==> src/rtl/ps2_key_fifo.sv <==
// PS/2 set-2 scan-code decoder feeding a small ASCII key-event FIFO.
// Break/extended prefixes, Shift and Caps Lock are resolved here; only printable ASCII, Enter, Backspace and Tab are queued.
module ps2_key_fifo #(
    parameter int DEPTH = 16,
    parameter int AW    = 4
) (
    input  logic          clk,
    input  logic          reset,
    input  logic [7:0]    scan_code,
    input  logic          scan_valid,
    input  logic          pop,
    input  logic          clr_ovf,
    output logic [7:0]    key_data,
    output logic          key_avail,
    output logic [AW:0]   key_count,
    output logic          overflow
);
    typedef enum logic [1:0] {IDLE, EXT, BRK, EXT_BRK} dec_state_t;

    localparam logic [7:0] CODE_EXT   = 8'hE0;
    localparam logic [7:0] CODE_BRK   = 8'hF0;
    localparam logic [7:0] CODE_LSH   = 8'h12;
    localparam logic [7:0] CODE_RSH   = 8'h59;
    localparam logic [7:0] CODE_CAPS  = 8'h58;
    localparam logic [AW:0] FULL_COUNT = (AW+1)'(DEPTH);

    // Indexed by letter (A..Z) and digit (0..9) so the ASCII value is a plain offset.
    localparam logic [7:0] LETTER_CODES [26] = '{
        8'h1C, 8'h32, 8'h21, 8'h23, 8'h24, 8'h2B, 8'h34, 8'h33, 8'h43, 8'h3B,
        8'h42, 8'h4B, 8'h3A, 8'h31, 8'h44, 8'h4D, 8'h15, 8'h2D, 8'h1B, 8'h2C,
        8'h3C, 8'h2A, 8'h1D, 8'h22, 8'h35, 8'h1A
    };
    localparam logic [7:0] DIGIT_CODES [10] = '{
        8'h45, 8'h16, 8'h1E, 8'h26, 8'h25, 8'h2E, 8'h36, 8'h3D, 8'h3E, 8'h46
    };

    dec_state_t     state_reg;
    logic           lshift_reg;
    logic           rshift_reg;
    logic           caps_reg;

    logic [25:0]    letter_hit;
    logic [9:0]     digit_hit;
    logic           upper;
    logic           map_valid;
    logic [7:0]     map_ascii;
    logic           push_req;

    logic [7:0]     mem [DEPTH];
    logic [AW-1:0]  wr_ptr_reg;
    logic [AW-1:0]  rd_ptr_reg;
    logic [AW:0]    count_reg;
    logic [AW:0]    count_next;
    logic           ovf_reg;
    logic           empty;
    logic           full;
    logic           pop_ok;
    logic           push_ok;
    logic           ovf_event;

    genvar gi;
    generate
        for (gi = 0; gi < 26; gi++) begin : g_letter
            assign letter_hit[gi] = (scan_code == LETTER_CODES[gi]);
        end
        for (gi = 0; gi < 10; gi++) begin : g_digit
            assign digit_hit[gi] = (scan_code == DIGIT_CODES[gi]);
        end
    endgenerate

    assign upper = (lshift_reg | rshift_reg) ^ caps_reg;

    always_comb begin
        map_valid = 1'b0;
        map_ascii = 8'h00;
        for (int i = 0; i < 26; i++) begin
            if (letter_hit[i]) begin
                map_valid = 1'b1;
                map_ascii = (upper ? 8'h41 : 8'h61) + 8'(i);
            end
        end
        for (int i = 0; i < 10; i++) begin
            if (digit_hit[i]) begin
                map_valid = 1'b1;
                map_ascii = 8'h30 + 8'(i);
            end
        end
        case (scan_code)
            8'h29: begin map_valid = 1'b1; map_ascii = 8'h20; end
            8'h5A: begin map_valid = 1'b1; map_ascii = 8'h0D; end
            8'h66: begin map_valid = 1'b1; map_ascii = 8'h08; end
            8'h0D: begin map_valid = 1'b1; map_ascii = 8'h09; end
            default: ;
        endcase
    end

    // Only a plain make byte seen in IDLE can produce a key event.
    assign push_req = scan_valid && (state_reg == IDLE) && (scan_code != CODE_EXT)
                      && (scan_code != CODE_BRK) && map_valid;

    always_ff @(posedge clk or negedge reset) begin
        if (!reset) begin
            state_reg  <= IDLE;
            lshift_reg <= 1'b0;
            rshift_reg <= 1'b0;
            caps_reg   <= 1'b0;
        end else if (scan_valid) begin
            unique case (state_reg)
                IDLE: begin
                    if (scan_code == CODE_EXT) begin
                        state_reg <= EXT;
                    end else if (scan_code == CODE_BRK) begin
                        state_reg <= BRK;
                    end else begin
                        if (scan_code == CODE_LSH)  lshift_reg <= 1'b1;
                        if (scan_code == CODE_RSH)  rshift_reg <= 1'b1;
                        if (scan_code == CODE_CAPS) caps_reg   <= ~caps_reg;
                    end
                end
                EXT:     state_reg <= (scan_code == CODE_BRK) ? EXT_BRK : IDLE;
                BRK: begin
                    if (scan_code == CODE_LSH) lshift_reg <= 1'b0;
                    if (scan_code == CODE_RSH) rshift_reg <= 1'b0;
                    state_reg <= IDLE;
                end
                EXT_BRK: state_reg <= IDLE;
            endcase
        end
    end

    assign empty     = (count_reg == '0);
    assign full      = (count_reg == FULL_COUNT);
    assign pop_ok    = pop && !empty;
    // A simultaneous pop frees the slot, so a push at full is then accepted.
    assign push_ok   = push_req && (!full || pop_ok);
    assign ovf_event = push_req && full && !pop_ok;

    always_comb begin
        count_next = count_reg + {{AW{1'b0}}, push_ok} - {{AW{1'b0}}, pop_ok};
    end

    always_ff @(posedge clk) begin
        if (push_ok) begin
            mem[wr_ptr_reg] <= map_ascii;
        end
    end

    always_ff @(posedge clk or negedge reset) begin
        if (!reset) begin
            wr_ptr_reg <= '0;
            rd_ptr_reg <= '0;
            count_reg  <= '0;
            ovf_reg    <= 1'b0;
        end else begin
            if (push_ok) wr_ptr_reg <= wr_ptr_reg + 1'b1;
            if (pop_ok)  rd_ptr_reg <= rd_ptr_reg + 1'b1;
            count_reg <= count_next;
            if (ovf_event)    ovf_reg <= 1'b1;
            else if (clr_ovf) ovf_reg <= 1'b0;
        end
    end

    assign key_data  = empty ? 8'h00 : mem[rd_ptr_reg];
    assign key_avail = !empty;
    assign key_count = count_reg;
    assign overflow  = ovf_reg;

endmodule

==> config.mk <==
export PLATFORM = ihp-sg13g2
export DESIGN_NAME = ps2_key_fifo
export DESIGN_NICKNAME = d
export VERILOG_FILES = /design/src/rtl/ps2_key_fifo.sv
export SDC_FILE = /design/constraint.sdc
export NUM_CORES = 1
export LEC_CHECK = 0
export BUFFER_PORTS_ARGS = -buffer_cell sg13g2_buf_2
export CORE_MARGIN = 22
export CORE_UTILIZATION = 45
export CTS_CLUSTER_SIZE = 8
export DETAILED_ROUTE_END_ITERATION = 8
export GPL_TIMING_DRIVEN = 0
export MAX_ROUTING_LAYER = Metal4
export PLACE_DENSITY = 0.75
export REMOVE_ABC_BUFFERS = 1
export SLEW_MARGIN = 20
export SYNTH_ARGS = -nofsm -noshare
export SYNTH_HDL_FRONTEND = slang
export SYNTH_SLANG_ARGS = --single-unit
export TNS_END_PERCENT = 20
==> constraint.sdc <==
create_clock -name clk -period 3.7 [get_ports clk]
set_input_delay 1.11 -clock clk [delete_from_list [all_inputs] [get_ports clk]]
set_output_delay 1.11 -clock clk [all_outputs]
set_load 0.005 [all_outputs]
* Yosys cells after proc, flatten, opt, wreduce, memory -nomap -nowiden
Memories as Yosys holds them, arrays and structs flattened. Index checks and enable logic that the tools add are counted. W data, S select, Z words.
Operators by class: bitwise gates (word level) 5, reduce and logical (&&, ||, !) cells 22, add/sub/neg operators 29, muxes and demuxes 94, equal/unequal tests 58
Operator list (count):
- $mux W8 | 36
- $eq A8 B6 Y1 const B | 23
- $eq A8 B7 Y1 const B | 11
- $add A8 B5 Y8 const B | 9
- $add A8 B4 Y8 const B | 8
- $eq A8 B5 Y1 const B | 8
- $mux W1 | 49
- $add A8 B3 Y8 const B | 4
- $pmux W8 S4 | 1
- $add A8 B2 Y8 const B | 2
- $eq A8 B8 Y1 const B | 2
- $ne A8 B8 Y1 const B | 2
- $reduce_and A6 Y1 | 2
- $add A4 B1 Y4 const B | 2
- $add A7 B5 Y8 const B | 1
- $add A8 B1 Y8 const B | 1
- $eq A8 B4 Y1 const B | 1
- $logic_and A1 B1 Y1 | 8
- $ne A2 B2 Y1 const B | 4
- $mux W7 | 1
- $mux W2 | 3
- $mux W6 | 1
- $pmux W2 S3 | 1
- $add A5 B1 Y5 | 1
- 19 further kinds | 27
Word-level totals: memory bits (writable) 128, bits of input ports 13, logic and storage cells 217, memories 1, flip-flop bits (word level) 19, output and inout port bits 15
Memories:
- mem | depth 16, bits a word 8, rd ports 1, clocked after memory_dff 0, write ports 1, RTL line 49 | logic [7:0] mem [DEPTH];

* Logic depth before layout (Yosys ltp)
Gate-level depths: netlist (run 1).
depth in word-level cells 42, depth in mapped cells 14, depth with buffers taken out 8

* Worst setup path after synthesis (run 1)
Ideal clock, no wire load.
kind input to register, start input port scan_code[1], end memory mem[0][0], data arrival time 2.535 ns, stages 14, path slack 1.047 ns, cell sequence buf_8 nand2b_2 buf_8 or4_1 a21oi_1 nor2b_1 and3_1 buf_2 a221oi_1 buf_4 buf_16 nand3_1 buf_8 mux2_1
Between the ends: word-level cells in the longest chain between the ends 42, elaborated cells on any way between the ends 123, those cells by class eq/ne (42); mux (76); reduce/logical (5)
RTL lines:
- start: declaration | RTL line 9 | input logic [7:0] scan_code,
- $eq A8 B5 Y1 | RTL line 64 | assign letter_hit[gi] = (scan_code == LETTER_CODES[gi]);
- $mux W1 (26 in a row) | RTL line 77 | if (letter_hit[i]) begin
- $mux W1 (10 in a row) | RTL line 83 | if (digit_hit[i]) begin
- $mux W1 | RTL line 88 | case (scan_code)
- $logic_and A1 B1 Y1 | RTL line 99 | && (scan_code != CODE_BRK) && map_valid;
- $logic_and A1 B1 Y1 | RTL line 135 | assign push_ok = push_req && (!full || pop_ok);
- $mux W1 | RTL line 143 | if (push_ok) begin
- $mux W1 (not written as such) | RTL line 144 | mem[wr_ptr_reg] <= map_ascii;
- end: declaration | RTL line 49
Parallel ways exist; a longest one is shown, timed or not.

* Final worst setup path (run 1)
start input port scan_code[1], end memory mem[12][5]
Same word-level chain as after synthesis.

==> results of run 1 <==
layout by cell type, fill, tap and decap left out, types with 13 or more instances in the layout:
| cell | instances |
|---|---|
| buf_2 | 29 |
| buf_1 | 51 |
| buf_8 | 33 |
| dfrbpq_1 | 131 |
| nor2b_1 | 20 |
| mux2_1 | 117 |
| nand3_1 | 26 |
| nand2_1 | 26 |
| tiehi | 112 |
| buf_16 | 16 |
| nand4_1 | 14 |
| and2_1 | 18 |
| nor2_1 | 21 |
| mux4_1 | 35 |
| o21ai_1 | 18 |
| inv_1 | 13 |
Yosys cell counts, drive strengths merged (4+ instances only):
cell    number  area [µm²]
mux2       117        2120
buf         70         920
nor2        24         185
xnor2        7         102
a221oi       4        58.1
nand2       26         189
nand3       26         236
nor3         6        61.7
nand2b      10        96.2
inv         10        54.4
xor2         7         102
dfrbpq     131        6420
nand4       14         152
a21oi       13         129
a22oi       10         108
o21ai       18         163
mux4        35        1330
or4          4        58.1
and2        18         163
nor2b       24         229
nor4         8         109
nand3b       4        50.8
critical path, cell delays in order:
cell and delay [ns]:
buf_2 0.06, buf_1 0.16, buf_2 0.16, nand2b_2 0.19
o21ai_1 0.18, a221oi_1 0.14, o21ai_1 0.19, nor4_2 0.13
a221oi_1 0.15, buf_1 0.18, buf_2 0.16, nand4_1 0.70
mux2_1 0.28
timing repair:
| action | CTS | global route |
|---|---|---|
| setup buffers | 0 | 1 |
| endpoints found under the setup margin | 0 | 21 |
| gates resized for setup | 0 | 4 |
metal layers:
layer,share of wire (%),vias to the layer above,GRT usage (%)
Metal2,55,2366,17.9
Metal5,0,-,-
Metal4,2.7,0,0
Metal1,-,2513,-
Metal3,43,125,10.8
power by group:
part           internal (W)  total (W)  switching (W)
Combinational      0.000562   0.000906       0.000344
Sequential          0.00212    0.00220      0.0000860
Clock               0.00128    0.00180       0.000523
final cells by class:
cell class | instances | area share [%]
clock buffers | 49 | 9.87
repair buffers | 81 | 4.25
multi-input cells | 386 | 37.9
tie cells | 113 | 5.38
flip-flops and latches | 131 | 42.1
inverters | 10 | 0.357
clock inverters | 3 | 0.107
metrics by stage:
step	instance area, µm²	setup slack, ns	power (W)	util [%]	cells
CTS	15200	0.00465	0.00492	52.4	772
floorplan	13100	0.539	0.00293	-	640
detailed placement	13700	-0.381	0.00312	47.1	720
global placement	13300	-0.397	0.00312	45.8	666
finish	15200	0.142	0.00491	52.4	773
global route	15200	0.0144	0.00505	52.4	773
path summary, 6_finish.rpt:
path / startpoint / end / depth (start not counted)
max: scan_code[1] / mem[12][5] / 13
min: caps_reg / caps_reg / 1
max reg2reg: state_reg[0] / mem[12][5] / 7
min reg2reg: caps_reg / caps_reg / 1
max in group asynchronous: reset / key_count[3] / 3
min in group asynchronous: reset / rd_ptr_reg[3] / 2
cell families after synthesis:
logic type                after synthesis
xor gates and xnor gates               14
DFF                                   131
and+or+nand+nor                       173
AOI/OAI and AO/OA                      47
muxes                                 152
other                                   2
buffers and inverters                  80
==> impl_metrics.json, run 1 <==
{
  "top_register": "mem",
  "rrSetupSlack_ns": 1.66,
  "cap_violations": 0,
  "setup_viol": 0,
  "clockBufferDepth": 3,
  "io_buffers": 26,
  "grt_antenna_before_repair": 0,
  "grt_max_degree": 17,
  "synth-seq-cells": 131,
  "grt_pass1_wl_mm": 37.0,
  "finalCriticalPeriod_ns": 3.56,
  "area_delta_synth_final_pct": 15.6,
  "fmax_mhz": 281,
  "worst_pin_slew_ns": 0.843,
  "synth_xor_area_share_pct": 1.54,
  "dieArea_mm2": 0.0463,
  "die_w_um": 215,
  "die-height_um": 215,
  "largest_reg_flops": 112,
  "synth_compound_area_share_pct": 3.67,
  "hold_violations": 0,
  "crit_arrival_ns": 3.79,
  "first_iter_violations": 220,
  "fill_cells": 1499,
  "wirelength_metal2_mm": 13.1,
  "yosysSeqAreaShare_pct": 48.7,
  "crit_path_start_kind": "input port",
  "core_area_mm2": 0.0291,
  "synth_flop_cell": "dfrbpq_1",
  "cts_buffers": 49,
  "wl_mm": 24.0,
  "gp_congestion": 0.589,
  "relSlewSlack_pct": 66.4,
  "postCtsHoldBufs": 0,
  "drive_gt1_share_pct": 11.9,
  "required_ns": 3.94,
  "path_clk_slew_ns": 0.02,
  "hpwlAfterDp_mm": 17.7,
  "synth_comb_area_leader": "multiplexers",
  "failed_checks": "fanout limit",
  "cts_tree": "built",
  "num_io_pins": 28,
  "fin_hold_ws_ns": 0.286,
  "ant_nets": 0,
  "wl_metal3_mm": 10.2,
  "drcViolationCount": 0,
  "finClkSkew_ns": 0.00654,
  "metal4_length_um": 643,
  "worstSetupEndpointType": "register",
  "multiInputGateArea_mm2": 0.00578,
  "slew_violations": 0,
  "synthSimpleGateAreaFrac_pct": 12.4,
  "grt_usage_pct": 9.69,
  "drv_fanout": 1,
  "wl_per_cell_um": 31.0,
  "synth_cell_type_count": 39,
  "dr.pass1.iters": 4,
  "static-leakage-power_nw": 977,
  "syn_avg_cell_area_um2": 22.0,
  "synth_area_mm2": 0.0132,
  "rows": 45,
  "cts.htree.levels": 5,
  "crit_fanout": 8,
  "final_nets": 785,
  "syn_inst": 599,
  "overflow": 0,
  "fin_crit_sh_pct": 96.2,
  "fin_setup_tns_ns": 0,
  "yosys_warnings": 1,
  "status": "complete, but fails checks",
  "synth_mux_area_share_pct": 26.2,
  "first_global_vias": 5253,
  "antennaDiodeCount": 0,
  "worst-setup-path-type": "in -> reg",
  "initial_core_util_pct": 45.4,
  "viasPerCell": 6.47,
  "rsz0062_at_grt": "false",
  "clock_latency_ns": 0.36,
  "p_per_area_mw_per_mm2": 322,
  "hold_path_class": "reg -> reg",
  "via_count": 5004,
  "cts.sinks": 131,
  "taps": 0,
  "root_buffer": "buf_8",
  "irDropWorstVdd_v": 0.00380,
  "ff_latch_area_mm2": 0.00642
}
(Power assumes the default switching activity.)
==> run 2, diff against run 1 <==
Settings changed: CORE_MARGIN 22 to 20, MAX_ROUTING_LAYER Metal4 to not set.
==> run 2 against run 1 <==
Against the previous run:
- the flow still finishes with violations (fanout limit)
- utilization increased by 1.2 points
- sequential share of layout area unchanged
- non-clock buffer count unchanged
- final cell count unchanged
- final area unchanged
- clock-buffer cell count unchanged
- hold slack about the same
- register-to-register slack improved by 0.19 ns
- largest power group unchanged
==> impl_metrics.json, run 2 (synthesis gave the netlist of run 1 again) <==
{
  "largest_reg_flops": 112,
  "hold_start": "overflow",
  "dr.pass1.iters": 4,
  "hold_end": "overflow",
  "drcViolationCount": 0,
  "fin_setup_tns_ns": 0,
  "rsz0062_at_grt": "false",
  "relSlewSlack_pct": 71.1,
  "die-height_um": 211,
  "drv_fanout": 1,
  "cap_violations": 0,
  "timing.rr.end": "mem[12][0]",
  "fin_crit_sh_pct": 94.5,
  "finalCriticalPeriod_ns": 3.50,
  "cpMostUsedCell": "buf_1",
  "crit_path_max_incr_delay_ns": 0.63,
  "worstSetupEndpointType": "register",
  "fmax_mhz": 286,
  "cts.htree.levels": 5,
  "layout_common_cells": "131 x dfrbpq_1, 117 x mux2_1, 112 x tiehi",
  "grt_antenna_before_repair": 0,
  "clockBufferDepth": 3,
  "hold_depth": 2,
  "fill_cells": 1456,
  "fin_area_mm2": 0.0152,
  "instances_no_fill": 773,
  "hold_violations": 0,
  "grt_pass1_wl_mm": 36.8,
  "dp_cells": 719,
  "worst-setup-path-type": "in -> reg",
  "metal4_length_um": 771,
  "viasPerCell": 6.50,
  "ant_nets": 0,
  "slew_violations": 0,
  "status": "complete, but fails checks",
  "wl_per_cell_um": 30.7,
  "crit_fanout": 8,
  "crit_arrival_ns": 3.74,
  "grt_usage_pct": 7.15,
  "antennaDiodeCount": 0,
  "cts_tree": "built",
  "mostFrequentLayoutCell": "dfrbpq_1",
  "hpwlAfterDp_mm": 17.6,
  "first_global_vias": 5225,
  "io_buffers": 26,
  "taps": 0,
  "crit_path_start_kind": "input port",
  "wl_metal3_mm": 9.99,
  "wirelength_metal2_mm": 13.0,
  "failed_checks": "fanout limit",
  "gp_congestion": 0.483,
  "final_nets": 785,
  "wl_mm": 23.7,
  "static-leakage-power_nw": 932,
  "dieArea_mm2": 0.0446,
  "top_register": "mem",
  "via_count": 5027,
  "hold_path_class": "reg -> reg",
  "cts_buffers": 49,
  "num_io_pins": 28,
  "grt_max_degree": 17,
  "cts.sinks": 131,
  "path_clk_slew_ns": 0.02,
  "rows": 44,
  "worstReg2RegStart": "state_reg[0]",
  "irDropWorstVdd_v": 0.00524,
  "drive_gt1_share_pct": 11.6,
  "initial_core_util_pct": 46.4,
  "area_delta_synth_final_pct": 15.6,
  "crit_path_top_delay_cell": "nand4_1",
  "root_buffer": "buf_8",
  "first_iter_violations": 228,
  "worst_pin_slew_ns": 0.725,
  "rrSetupSlack_ns": 1.85,
  "routed.top_layer": "Metal4",
  "finClkSkew_ns": 0.00678,
  "placed_area_mm2": 0.0137,
  "ff2ff_path_depth": 6,
  "core_area_mm2": 0.0284,
  "worstPathCellList": "buf_2 > buf_1 > buf_1 > nor2b_1 > and2_1 > a21oi_1 > o21ai_1 > nor4_2 > a221oi_1 > buf_1 > nand4_1 > mux2_1",
  "clock_latency_ns": 0.36,
  "die_w_um": 211,
  "overflow": 0,
  "setup_viol": 0,
  "required_ns": 3.94,
  "p_per_area_mw_per_mm2": 322,
  "postCtsHoldBufs": 0
}
==> run 2: layer usage <==
| layer | vias up | global-route usage, % |
|---|---|---|
| Metal4 | 0 | 0 |
| Metal3 | 134 | 10.8 |
| Metal5 | - | 0 |
| Metal2 | 2367 | 18.7 |
| Metal1 | 2526 | - |
==> run 2: how the worst max path moves through the flow <==
stage | start | end | slack [ns] | depth (start not counted)
floorplan | scan_code[2] | mem[12][4] | 0.54 | 8
global placement | scan_code[3] | mem[13][0] | -0.27 | 9
detailed placement | scan_code[1] | mem[13][6] | -0.15 | 13
CTS | rd_ptr_reg[0] | key_data[5] | 0.21 | 7
global route | scan_code[1] | mem[12][0] | 0.03 | 13
finish | scan_code[3] | mem[12][0] | 0.20 | 12
==> run 2: cell type report <==
cell class	instances	area [µm²]	area share, %
clock inverters	3	16.3	0.107
repair buffers	81	651	4.27
clock buffers	49	1500	9.87
inverters	10	54.4	0.357
multi-input cells	386	5780	37.9
tie cells	113	820	5.38
flip-flops and latches	131	6420	42.1
==> run 2: critical path: cells and delay by family <==
family	cells	cell delay (ns)
buffers and inverters	4	0.55
AO/OA/AOI/OAI	3	0.50
multiplexers	1	0.26
AND/OR/NAND/NOR	4	1.30
==> run 2: metrics by stage <==
stage               setup slack, ns  power (W)  util [%]  hold slack [ns]
floorplan                     0.539    0.00293         -            0.266
detailed placement           -0.152    0.00311      48.2            0.283
global route                 0.0298    0.00505      53.6            0.311
CTS                           0.214    0.00491      53.5            0.291
global placement             -0.271    0.00312      46.8            0.278
finish                        0.204    0.00490      53.6            0.286
==> run 2: report_power, final <==
group | total [W] | internal, W | switching [W]
logic | 0.000905 | 0.000559 | 0.000345
registers | 0.00220 | 0.00212 | 0.0000840
clock network | 0.00180 | 0.00128 | 0.000518
total | 0.00490 | 0.00396 | 0.000948
==> run 2: timing repair <==
item,4_1_cts,5_1_grt
resized for setup,0,1
endpoints found under the setup margin,0,20
setup buffers,0,2
==> run 3, diff against run 2 <==
Settings changed: CORE_ASPECT_RATIO set to 0.9.
==> run 3 against run 2 <==
Against the previous run:
- the flow still finishes with violations (fanout limit)
- clock skew is 0.0040 ns higher
- utilization is 0.13 points lower
- largest power group unchanged
- combinational power is 0.4% higher
==> impl_metrics.json, run 3 (synthesis gave the netlist of run 1 again) <==
{
  "status": "complete, but fails checks",
  "failed_checks": "fanout limit",
  "die-height_um": 202,
  "rsz0062_at_grt": "false",
  "worst_pin_slew_ns": 0.611,
  "crit_path_start_kind": "input port",
  "dr.pass1.iters": 4,
  "rows": 42,
  "cts.sinks": 131,
  "largest_reg_flops": 112,
  "path_clk_slew_ns": 0.02,
  "drive_gt1_share_pct": 11.8,
  "clockBufferDepth": 3,
  "dieArea_mm2": 0.0446,
  "wl_metal3_mm": 10.5,
  "cts.htree.levels": 5,
  "cts_tree": "built",
  "wl_per_cell_um": 31.4,
  "gp_congestion": 0.489,
  "grt_pass1_wl_mm": 37.9,
  "required_ns": 3.94,
  "antennaDiodeCount": 0,
  "final_nets": 790,
  "p_per_area_mw_per_mm2": 321,
  "taps": 0,
  "slew_violations": 0,
  "grt_max_degree": 17,
  "num_io_pins": 28,
  "static-leakage-power_nw": 938,
  "area_delta_synth_final_pct": 15.9,
  "fin_setup_tns_ns": 0,
  "worstSetupEndpointType": "register",
  "fmax_mhz": 297,
  "clock_latency_ns": 0.37,
  "hpwlAfterDp_mm": 18.0,
  "top_register": "mem",
  "setup_viol": 0,
  "mostFrequentLayoutCell": "dfrbpq_1",
  "die_w_um": 220,
  "fin_hold_ws_ns": 0.289,
  "cts_resized": 0,
  "root_buffer": "buf_8",
  "worst-setup-path-type": "in -> reg",
  "hold_path_class": "reg -> reg",
  "crit_arrival_ns": 3.61,
  "overflow": 0,
  "first_global_vias": 5310,
  "via_count": 5072,
  "first_iter_violations": 352,
  "core_area_mm2": 0.0286,
  "ant_nets": 0,
  "finalCriticalPeriod_ns": 3.37,
  "fin_area_mm2": 0.0153,
  "wirelength_metal2_mm": 12.9,
  "wl_mm": 24.5,
  "grt_usage_pct": 7.36,
  "initial_core_util_pct": 46.1,
  "layout_common_cells": "131 x dfrbpq_1, 117 x mux2_1, 112 x tiehi",
  "drcViolationCount": 0,
  "drv_fanout": 1,
  "metal4_length_mm": 1.08,
  "finClkSkew_ns": 0.0108,
  "io_buffers": 26,
  "fin_crit_sh_pct": 91.1,
  "relSlewSlack_pct": 75.6,
  "rrSetupSlack_ns": 1.93,
  "cap_violations": 0,
  "cts_buffers": 49,
  "grt_antenna_before_repair": 0,
  "irDropWorstVdd_v": 0.00332,
  "hold_violations": 0,
  "placed_area_mm2": 0.0137,
  "crit_fanout": 8,
  "viasPerCell": 6.52
}
-- run 3: cell types whose count changed in the layout (fill, tap and decap cells not counted), sizes merged --
cell  delta
buf      +5
-- run 3: final timing paths --
check,from,to,cells after the start
setup / recovery,scan_code[1],mem[0][5],13
min in group asynchronous,reset,rd_ptr_reg[3],2
hold / removal,overflow,overflow,2
hold reg to reg,overflow,overflow,2
setup reg to reg,key_count[2],key_count[1],8
max in group asynchronous,reset,key_count[3],3
-- run 3: stage by stage --
step	setup WS [ns]	total power, W	cells	utilization (%)
2_1_floorplan	0.539	0.00293	640	-
3_3_place_gp	-0.350	0.00312	666	46.6
3_5_place_dp	-0.183	0.00312	720	47.9
4_1_cts	0.187	0.00491	772	53.3
5_1_grt	0.0732	0.00504	778	53.5
6_report	0.330	0.00491	778	53.5
-- run 3: area by class of cell --
cell class | instances | area [µm²]
tie cells | 113 | 820
flip-flops and latches | 131 | 6420
clock buffers | 49 | 1500
fillers | 1475 | 13300
inverters | 10 | 54.4
clock inverters | 3 | 16.3
repair buffers | 86 | 697
multi-input cells | 386 | 5780
-- run 3: repair_timing --
item,in CTS,in global routing
hold buffers,0,0
endpoints found under the setup margin,0,20
endpoints found under the hold margin,0,0
setup buffers,0,6
-- run 3: metal layers --
metal   part of all wire (%)  global-route usage, %
Metal5                     0                      0
Metal4                   4.4                  0.234
Metal3                    43                   11.3
Metal2                    53                   18.8
-- run 3: report_power, final --
group          switching (W)  internal [W]  total, W
sequential         0.0000839       0.00212   0.00220
combinational       0.000350      0.000559  0.000909
clock               0.000515       0.00128   0.00180
-- run 3: critical path, stage by stage --
cell	delay (ns)
buf_2	0.05
buf_1	0.18
buf_1	0.21
nor2b_2	0.19
buf_1	0.20
nand4_1	0.16
o21ai_1	0.10
nand2b_1	0.15
nor4_2	0.10
a221oi_1	0.20
buf_1	0.21
nand3_1	0.50
mux2_1	0.25
